**src/rtl/dense_neuron_cell.sv**
```systemverilog
// rtl/dense_neuron_cell.sv - one dense-layer neuron of a systolic chain with result-chain merge
//
// Purpose:
//   Forwards the (index, value, enable) element stream to the next cell one
//   cycle late and accumulates signed value*weight[index] per input vector.
//   When index WEIGHT_AMOUNT-1 arrives, acc + BIAS is narrowed to DATA_WIDTH
//   and queued in a small result FIFO. The FIFO drains into the result chain
//   only on cycles where no upstream result is passing through.
//
// Optional feature macro:
//   DENSE_NEURON_SATURATE_EN - when defined, the narrowed result saturates to the
//   signed DATA_WIDTH range; otherwise it wraps (low DATA_WIDTH bits).
//
// Ports:
//   clk            in   1              clock, rising edge
//   rst            in   1              synchronous reset, active-high
//   input_index    in   DATA_WIDTH     element index
//   input_value    in   DATA_WIDTH     element value (signed)
//   input_enable   in   1              index/value valid this cycle
//   input_result   in   DATA_WIDTH+1   upstream result {valid, payload}
//   output_index   out  DATA_WIDTH     input_index delayed one cycle
//   output_value   out  DATA_WIDTH     input_value delayed one cycle
//   output_enable  out  1              input_enable delayed one cycle
//   output_result  out  DATA_WIDTH+1   merged result chain {valid, payload}
//   error_flag     out  1              sticky: out-of-range index or FIFO overflow

module dense_neuron_cell #(
    parameter int                                  DATA_WIDTH        = 32,
    parameter int                                  WEIGHT_AMOUNT     = 4,
    parameter int                                  ACC_WIDTH         = 2*DATA_WIDTH+8,
    parameter logic [WEIGHT_AMOUNT*DATA_WIDTH-1:0] WEIGHTS           = '0,
    parameter logic [DATA_WIDTH-1:0]               BIAS              = '0,
    parameter int                                  RESULT_FIFO_DEPTH = 4
) (
    input  logic                  clk,
    input  logic                  rst,
    input  logic [DATA_WIDTH-1:0] input_index,
    input  logic [DATA_WIDTH-1:0] input_value,
    input  logic                  input_enable,
    input  logic [DATA_WIDTH:0]   input_result,
    output logic [DATA_WIDTH-1:0] output_index,
    output logic [DATA_WIDTH-1:0] output_value,
    output logic                  output_enable,
    output logic [DATA_WIDTH:0]   output_result,
    output logic                  error_flag
);

    localparam int PTR_W = (RESULT_FIFO_DEPTH > 1) ? $clog2(RESULT_FIFO_DEPTH) : 1;
    localparam int CNT_W = $clog2(RESULT_FIFO_DEPTH + 1);
    localparam int EXT_W = ACC_WIDTH - DATA_WIDTH;

    localparam logic [PTR_W-1:0] PTR_LAST = PTR_W'(RESULT_FIFO_DEPTH - 1);
    localparam logic [CNT_W-1:0] CNT_FULL = CNT_W'(RESULT_FIFO_DEPTH);

    // ------------------------------------------------------------------
    // State
    // ------------------------------------------------------------------
    logic [ACC_WIDTH-1:0]  acc;
    logic [DATA_WIDTH-1:0] fifo_mem [RESULT_FIFO_DEPTH];
    logic [PTR_W-1:0]      rd_ptr;
    logic [PTR_W-1:0]      wr_ptr;
    logic [CNT_W-1:0]      count;

    // ------------------------------------------------------------------
    // Datapath
    // ------------------------------------------------------------------
    logic                  index_ok;
    logic                  index_first;
    logic                  index_last;
    logic                  accumulate;
    logic                  bad_index;
    logic                  complete;
    logic [DATA_WIDTH-1:0] weight_sel;
    logic [ACC_WIDTH-1:0]  value_ext;
    logic [ACC_WIDTH-1:0]  weight_ext;
    logic [ACC_WIDTH-1:0]  product;
    logic [ACC_WIDTH-1:0]  acc_next;
    logic [DATA_WIDTH-1:0] sum_narrow;

    assign index_ok    = (input_index < DATA_WIDTH'(WEIGHT_AMOUNT));
    assign index_first = (input_index == '0);
    assign index_last  = (input_index == DATA_WIDTH'(WEIGHT_AMOUNT - 1));
    assign accumulate  = input_enable && index_ok;
    assign bad_index   = input_enable && !index_ok;
    assign complete    = accumulate && index_last;

    // Weight lookup: a decoded mux over the constant weight vector, so an
    // out-of-range index simply selects zero (it never accumulates anyway).
    always_comb begin
        weight_sel = '0;
        for (int i = 0; i < WEIGHT_AMOUNT; i++) begin
            if (input_index == DATA_WIDTH'(i)) begin
                weight_sel = WEIGHTS[i*DATA_WIDTH +: DATA_WIDTH];
            end
        end
    end

    // Both operands sign-extended to the accumulator width; the low
    // ACC_WIDTH bits of the product are then exact for signed operands.
    assign value_ext  = {{EXT_W{input_value[DATA_WIDTH-1]}}, input_value};
    assign weight_ext = {{EXT_W{weight_sel[DATA_WIDTH-1]}}, weight_sel};
    assign product    = value_ext * weight_ext;

    // Index 0 restarts the vector, dropping any partial sum.
    assign acc_next = index_first ? product : (acc + product);

`ifdef DENSE_NEURON_SATURATE_EN
    logic [ACC_WIDTH-1:0] bias_ext;
    logic [ACC_WIDTH-1:0] sum;

    assign bias_ext = {{EXT_W{BIAS[DATA_WIDTH-1]}}, BIAS};
    assign sum      = acc_next + bias_ext;

    // The sum fits in DATA_WIDTH exactly when every bit above the narrow
    // sign bit equals the wide sign bit; otherwise clamp toward that sign.
    always_comb begin
        sum_narrow = sum[DATA_WIDTH-1:0];
        if (sum[ACC_WIDTH-1:DATA_WIDTH-1] != {(EXT_W+1){sum[ACC_WIDTH-1]}}) begin
            sum_narrow = sum[ACC_WIDTH-1] ? {1'b1, {(DATA_WIDTH-1){1'b0}}}
                                          : {1'b0, {(DATA_WIDTH-1){1'b1}}};
        end
    end
`else
    // Wrapping result only depends on the low bits of the accumulator.
    assign sum_narrow = acc_next[DATA_WIDTH-1:0] + BIAS;
`endif

    // ------------------------------------------------------------------
    // Result FIFO control
    // ------------------------------------------------------------------
    logic upstream_valid;
    logic fifo_empty;
    logic fifo_full;
    logic pop;
    logic push;
    logic overflow;

    assign upstream_valid = input_result[DATA_WIDTH];
    assign fifo_empty     = (count == '0);
    assign fifo_full      = (count == CNT_FULL);
    // Upstream results own the chain; the queue only drains in gaps.
    assign pop            = !upstream_valid && !fifo_empty;
    // A pop on the same edge frees the slot, so a full queue still accepts.
    assign push           = complete && (!fifo_full || pop);
    assign overflow       = complete && fifo_full && !pop;

    function automatic logic [PTR_W-1:0] ptr_inc(input logic [PTR_W-1:0] p);
        return (p == PTR_LAST) ? '0 : p + 1'b1;
    endfunction

    // ------------------------------------------------------------------
    // Registers
    // ------------------------------------------------------------------
    always_ff @(posedge clk) begin
        if (rst) begin
            output_index  <= '0;
            output_value  <= '0;
            output_enable <= 1'b0;
            output_result <= '0;
            error_flag    <= 1'b0;
            acc           <= '0;
            rd_ptr        <= '0;
            wr_ptr        <= '0;
            count         <= '0;
        end else begin
            output_index  <= input_index;
            output_value  <= input_value;
            output_enable <= input_enable;

            if (accumulate) begin
                acc <= acc_next;
            end

            if (upstream_valid) begin
                output_result <= input_result;
            end else if (pop) begin
                output_result <= {1'b1, fifo_mem[rd_ptr]};
            end else begin
                output_result <= '0;
            end

            if (push) begin
                fifo_mem[wr_ptr] <= sum_narrow;
                wr_ptr           <= ptr_inc(wr_ptr);
            end
            if (pop) begin
                rd_ptr <= ptr_inc(rd_ptr);
            end

            case ({push, pop})
                2'b10:   count <= count + CNT_W'(1);
                2'b01:   count <= count - CNT_W'(1);
                default: count <= count;
            endcase

            if (bad_index || overflow) begin
                error_flag <= 1'b1;
            end
        end
    end

endmodule
```
**config.mk**
```make
export PLATFORM = asap7
export DESIGN_NAME = dense_neuron_cell
export DESIGN_NICKNAME = d
export VERILOG_FILES = /design/src/rtl/dense_neuron_cell.sv
export SDC_FILE = /design/constraint.sdc
export NUM_CORES = 1
export LEC_CHECK = 0
export BUFFER_PORTS_ARGS = -buffer_cell BUFx3_ASAP7_75t_R
export CORE_AREA = 0.8 0.8 20.8 21
export CORNER = WC
export CTS_BUF_LIST = BUFx16f_ASAP7_75t_R
export CTS_CLUSTER_SIZE = 8
export DETAILED_ROUTE_END_ITERATION = 6
export DIE_AREA = 0 0 21.6 21.8
export PLACE_DENSITY_LB_ADDON = 0.1
export SLEW_MARGIN = 5
export SYNTH_ARGS = -nofsm -noshare
export SYNTH_HDL_FRONTEND = slang
export SYNTH_SLANG_ARGS = --single-unit
```
**constraint.sdc**
```tcl
# times in ps, capacitances in fF
create_clock -name clk -period 1710 [get_ports clk]
set_input_delay 513 -clock clk [delete_from_list [all_inputs] [get_ports clk]]
set_output_delay 513 -clock clk [all_outputs]
set_load 10 [all_outputs]
```
==> metrics, run 1 <==
status=completed; Area growth, synth to finish=18.2%; crit path time final=~1100 ps; critical path type=in -> reg; commonest non-fill, non-tap cell in the layout=DFFHQNx1; CP Capture Type=flop; DIE AREA=471 um^2; Worst Hold Launch=acc[26]$_SDFFE_PP0P_; Die W=21.6 um; Final Wtd Congestion=0.521; P_leak=around 2700 nW; synth unique cells=25; Avg Cell Area, Syn=0.133 um^2; vias in the first global route=between 8000 and 9000; clock sink count=268; M2 WL=between 1 and 1.5 mm; die height=21.8 um; Initial Util=approximately two fifths; CTS clk-pin slew, worst paths=about 13 ps; pins over their slew limit=0; CP arrival=1179 ps; Net Count, Synth=1277; wire length on M4=235 um; I/O Pins=around 200; actual slew at the worst max-slew pin=271 ps; r2r endpoint=fifo_mem[0][6]$_DFFE_PP_; Final nets=roughly 1500; CTS H-tree depth=2; cts repair resizes=0; Syn Inst Count=approximately 1200; CTS Root Cell=BUFx16f; cts hold-fix bufs=0; relative slew slack=between 10% and 20%; final number of hold-violating endpoints=0; DR pass1 iterations=3; Final Cycle Share=64.7%; initial DRC count=140; pin count of the biggest net entering global routing=60; via count=between 9000 and 10000; Total Neg Setup Slack=0 ps; YS warnings=1; Via density=6.30; Worst-Skew Late Latency=roughly 100 ps; first-pass GRT wire length=4.54 mm; Final Cell Area=186 um^2; hold path endpoint=acc[26]$_SDFFE_PP0P_; R2R cell count=6; Avg WL per Cell=1.96 um; TritonCTS clock tree=done; pwr/cell area=around 2100 nW/um^2; clk_skew=between 10 and 15 ps; site row count=74; r2r setup slk=1028 ps; sequential area share after synthesis=49.8%; Num CTS Buffers=39; DR DRC count=0; Crit Path Max Fanout=48; VDD IR max=0.000805 V; hold path depth=1; Max Cap Viol=0; WL M3=1.27 mm; area leader, netlist=DFFHQNx1; RSZ-0062 raised after global routing=false; Post-DRT Antenna Nets=0; Longest Clk Path Bufs=3; fmax=904 MHz; total grt overflow=0; WP data required=around 1800 ps; total wire length=between 2 and 3 mm; Post-Syn Area=~160 um^2; register bit total from synthesis=between 200 and 300; area fraction of the dominant cell type after synthesis=49.8%; Final setup viols=0; total core area=~400 um^2; worst hold path type=reg -> reg; final core occ=between 40% and 50%; Detail Placement HPWL=1.86 mm; most frequent cells in the layout=266 x DFFHQNx1, 202 x BUFx3, 195 x NAND2x1; PortBufs=slightly below 200; Layout fillers=1992; worst r2r src=count[0]$_SDFFE_PP0P_; top post-synthesis cells by area=DFFHQNx1 50%, NAND2x1 11%, OA21x2 10%; GR Util All Layers=roughly 7.5%; # diodes=0; crit start category=primary input; fraction of layout cells with a size suffix above 1=a little over two fifths; setup bufs post-CTS=0; dpl cell area=171 um^2
==> cell type report <==
type                       instances  area, um^2  share of cell area, %
clock buffer                      40        12.8                   6.91
sequential                       268        78.2                   42.1
multi-input combinational        663        63.1                   34.0
clock inverter                    19        1.30                  0.699
tap                              148        4.32                   2.33
timing repair buffer             210        18.3                   9.84
inverter                         171        7.52                   4.05
==> kinds of logic after synthesis <==
group                  synth area share [%]
AO/OA/AOI/OAI                          17.5
XOR/XNOR                              0.307
buffers and inverters                  10.0
flip-flops                             49.8
AND/OR/NAND/NOR                        22.4
==> power by group <==
group,switching (mW),total [mW],internal (mW)
logic,0.0219,0.0417,0.0182
registers,0.00179,0.154,0.151
clock network,0.0654,0.193,0.127
==> metrics by stage <==
step / setup slack, ps / hold slack, ps / total power, mW / std cells
after global routing: 591 / 86.8 / 0.398 / 1519
after detailed placement: 514 / 84.2 / 0.199 / 1460
after floorplan: 743 / 80.8 / 0.187 / 1177
after global placement: 516 / 84.1 / 0.199 / 1460
after CTS: 616 / 84.7 / 0.391 / 1519
final: 604 / 84.4 / 0.388 / 1519
==> sequential cells by signal, indices dropped and copies added (netlist names), named ones only <==
name,cells
fifo_mem,128
output_result,33
acc,32
output_index,32
output_value,32
count,3
rd_ptr,2
wr_ptr,2
error_flag,1
output_enable,1
==> worst max-delay path, cell delays in order <==
cell     delay [ps]
BUFx3            23
OR4x1            59
OR5x1            93
OR5x1           107
OR4x1           147
BUFx3           128
NAND2x1          42
OA21x2           39
==> metal layers <==
layer | up-vias | global-route usage [%]
M1 | 4035 | -
M2 | 4967 | 18.2
M3 | 395 | 13.9
M4 | 158 | 2.20
M5 | 4 | 2.98
M6 | 4 | 0
M7 | - | 0
==> cells in the mapped netlist <==
master / instances
DFFHQNx1: 268
INVx1: 171
OR4x1: 11
BUFx3: 13
OR5x1: 3
BUFx2: 46
NOR2x1: 65
BUFx12f: 12
NAND3x1: 2
BUFx6f: 4
OAI21x1: 2
AOI21x1: 2
AND3x1: 5
NOR3x1: 1
OR2x2: 1
OR3x1: 7
XNOR2x2: 2
NAND2x1: 195
AND2x2: 103
AO221x1: 1
AO21x1: 34
AND4x1: 3
OA211x2: 64
OA21x2: 161
XOR2x2: 1
==> worst max-delay path by stage <==
| stage | cells after the start | endpoint | slack (ps) | startpoint |
|---|---|---|---|---|
| floorplan | 9 | fifo_mem[1][10]$_DFFE_PP_ | 743 | input_index[15] |
| global placement | 8 | fifo_mem[2][9]$_DFFE_PP_ | 516 | input_index[15] |
| detailed placement | 8 | fifo_mem[0][3]$_DFFE_PP_ | 514 | input_index[15] |
| CTS | 8 | fifo_mem[0][10]$_DFFE_PP_ | 616 | input_index[15] |
| global route | 8 | fifo_mem[0][10]$_DFFE_PP_ | 591 | input_index[15] |
| finish | 8 | fifo_mem[0][6]$_DFFE_PP_ | 604 | input_index[15] |
Power figures use the tool's default switching activity.
==> run 2: changes to the inputs <==
--- a/config.mk
+++ b/config.mk
@@ -5,13 +5,14 @@
 export SDC_FILE = /design/constraint.sdc
 export NUM_CORES = 1
 export LEC_CHECK = 0
+export ABC_AREA = 1
 export BUFFER_PORTS_ARGS = -buffer_cell BUFx3_ASAP7_75t_R
-export CORE_AREA = 0.8 0.8 20.8 21
+export CORE_AREA = 0.8 0.8 21.3 21.5
 export CORNER = WC
 export CTS_BUF_LIST = BUFx16f_ASAP7_75t_R
 export CTS_CLUSTER_SIZE = 8
 export DETAILED_ROUTE_END_ITERATION = 6
-export DIE_AREA = 0 0 21.6 21.8
+export DIE_AREA = 0 0 22.1 22.3
 export PLACE_DENSITY_LB_ADDON = 0.1
 export SLEW_MARGIN = 5
 export SYNTH_ARGS = -nofsm -noshare
==> constraint.sdc (replaced) <==
# times in ps, capacitances in fF
create_clock -name clk -period 940 [get_ports clk]
set_input_delay 282 -clock clk [delete_from_list [all_inputs] [get_ports clk]]
set_output_delay 282 -clock clk [all_outputs]
set_load 10 [all_outputs]
==> run 2 against run 1 <==
Critical path type unchanged. Sequential share of layout area decreased by 2.0 points. Routed wire length increased by 13%. Worst hold slack got worse by 8.4 ps. Cell area increased by 5.0%. Combinational power increased by 100%. Clock skew decreased by 1.1 ps. Non-clock buffer count increased by 11. Count of clock-buffer cells in the layout increased by 1. Synthesized cell count increased by 9.2%. Register-to-register slack got worse by 700 ps. Die area increased by 4.7%. Global-route usage increased by 0.84 points.
==> metrics, run 2 <==
clock group share of total power=48.9% (-0.7 points); final core occ=46.4% (-0.11 points); GR Util All Layers=8.39% (+0.84 points); net switching power=0.171 mW (+91%); YS warnings=1 (unchanged); Final nets=1563 (+7.6%); DR DRC count=0 (unchanged); Num CTS Buffers=39 (unchanged); total core area=420 um^2 (+5.2%); top post-synthesis cells by area=DFFHQNx1 47%, OAI21x1 9.3%, AO21x1 7.1%; Reg power frac=39.3% (-0.3 points); Max Cap Viol=0 (unchanged); actual slew at the worst max-slew pin=254 ps (-17.2 ps); CP Capture Type=flop; Synth Flop Type=DFFHQNx1; P_leak=2640 nW (-0.67%); top-count cell post-synth=DFFHQNx1; crit path time final=664 ps; Avg WL per Cell=2.07 um (+5.8%); worst hold path type=reg -> reg; status=completed; pins over their slew limit=0 (unchanged); Layout fillers=2144 (+7.6%); sequential area share after synthesis=47.4% (-2.4 points); area leader, netlist=DFFHQNx1; Initial Util=39.3% (about the same); Post-DRT Antenna Nets=0 (unchanged); Final setup viols=0 (unchanged); pin count of the biggest net entering global routing=76 (+27%); Avg Cell Area, Syn=0.128 um^2 (-3.7%); cts repair resizes=0 (unchanged); Final Cycle Share=a little over two thirds; Via density=6.39 (+1.5%); site row count=76 (+2.7%); Detail Placement HPWL=2.18 mm (+17%); CTS H-tree depth=2 (unchanged); Area growth, synth to finish=18.0%; DR pass1 iterations=4 (+1); initial DRC count=130 (-7.1%); final number of hold-violating endpoints=0 (unchanged); first-pass GRT wire length=5.23 mm (+15%); die height=22.3 um (+2.3%); RSZ-0062 raised after global routing=false; largest reg by FF count=fifo_mem; critical path type=in -> reg; Post-Syn Area=165 um^2 (+5.1%); register bit total from synthesis=268 (unchanged); Place WS=173 ps (-340 ps); synth unique cells=28 (+12%); Worst-Skew Late Latency=103 ps (-2 ps); DIE AREA=493 um^2 (+4.7%); Post-synth top cells=268 x DFFHQNx1, 242 x INVx1, 134 x AO21x1; Crit Path Max Fanout=18 (-63%); # diodes=0 (unchanged); cell-internal power=0.541 mW (+83%); Syn Inst Count=1285 (+9.2%); total grt overflow=0 (unchanged); Async S/R FF share, synth=0% (unchanged); fraction of layout cells with a size suffix above 1=28.3% (-15 points); setup bufs post-CTS=0 (unchanged); max reg flops=128 (unchanged); switching share of power=23.9% (+0.93 points); commonest non-fill, non-tap cell in the layout=DFFHQNx1; crit start category=primary input; area fraction of the dominant cell type after synthesis=47.4% (-2.4 points); Longest Clk Path Bufs=3 (unchanged); vias in the first global route=10000 (+14%); worst setup path start=input_index[12]; wire length on M4=395 um (+68%); CTS clk-pin slew, worst paths=13 ps (about the same); M2 WL=1.39 mm (+5.4%); CTS Root Cell=BUFx16f; VDD IR max=0.00145 V (+80%); WL M3=1.45 mm (+14%); Comb pwr share=11.8% (+1.1 points); cts hold-fix bufs=0 (unchanged); via count=10400 (+8.5%); Final Wtd Congestion=0.536 (+2.9%); Worst Hold Launch=fifo_mem[1][3]$_DFFE_PP_; pwr/cell area=3670 nW/um^2 (+75%); biggest regs=fifo_mem x128, output_result x33; CP arrival=733 ps (-446 ps); PortBufs=198 (unchanged); clk_skew=9.59 ps (-1.12 ps); WP data required=1009 ps (-774 ps); most frequent cells in the layout=265 x DFFHQNx1, 248 x INVx1, 206 x BUFx3; I/O Pins=199 (unchanged); clock sink count=268 (unchanged); fmax=1510 MHz; Die W=22.1 um (+2.3%); Total Neg Setup Slack=0 ps (unchanged); relative slew slack=20.7% (+5.4 points); TritonCTS clock tree=done; total wire length=3.37 mm (+13%); Net Count, Synth=1385 (+8.5%); final setup margin=276 ps (-328 ps)
[run 2: worst max-delay path: stages]
cell	delay (ps)
BUFx3	20
NOR2x1	16
NAND2x1	23
NOR2x1	25
NAND2x2	31
NOR3x2	31
NAND2x2	40
INVx3	26
NAND2x2	63
NOR2x1	39
BUFx2	97
AOI21x1	33
[run 2: power groups by stage]
| stage | Clock [mW] | Combinational [mW] | Sequential, mW |
|---|---|---|---|
| final | 0.349 | 0.0843 | 0.281 |
| after global routing | 0.365 | 0.0885 | 0.281 |
| after CTS | 0.353 | 0.0853 | 0.281 |
| after detailed placement | 0 | 0.0852 | 0.287 |
| after global placement | 0 | 0.0851 | 0.287 |
| after floorplan | 0 | 0.0661 | 0.284 |
[run 2: cell families after synthesis]
| family | count (synthesis) | share of synthesized area (%) |
|---|---|---|
| flip-flops | 268 | 47.4 |
| buffers and inverters | 330 | 11.3 |
| XOR/XNOR | 2 | 0.194 |
| AO/OA/AOI/OAI | 397 | 25.2 |
| AND/OR/NAND/NOR | 288 | 15.9 |
[run 2: path summary, 6_finish.rpt]
path / end / slack [ps] / cells after the start
min: fifo_mem[1][3]$_DFFE_PP_ / 76 / 1
max: fifo_mem[2][23]$_DFFE_PP_ / 276 / 12
min reg2reg: fifo_mem[1][3]$_DFFE_PP_ / 76 / 1
max reg2reg: output_result[17]$_SDFF_PP0_ / 332 / 6
[run 2: cell type report]
| type | count | area, um^2 | area share [%] |
|---|---|---|---|
| clock buffer | 41 | 13.2 | 6.75 |
| inverter | 246 | 10.9 | 5.60 |
| timing repair buffer | 221 | 19.5 | 10.0 |
| sequential | 268 | 78.2 | 40.2 |
| multi-input combinational | 687 | 68.1 | 35.0 |
| tap | 152 | 4.43 | 2.28 |
| clock inverter | 9 | 0.423 | 0.217 |
[run 2: metal layers]
layer | vias up | global-route usage, %
M5 | 2 | 2.43
M6 | 0 | 0
M3 | 475 | 15.1
M1 | 4327 | -
M7 | - | 0
M2 | 5418 | 19.2
M4 | 156 | 4.90
[run 2: metrics by stage]
stage	total power [mW]	hold slack [ps]	cells	area, um^2
floorplan	0.350	73.7	1285	165
global placement	0.372	76.1	1574	181
detailed placement	0.372	76.4	1574	181
CTS	0.720	76.8	1624	195
global route	0.735	78.2	1624	195
finish	0.714	76.0	1624	195
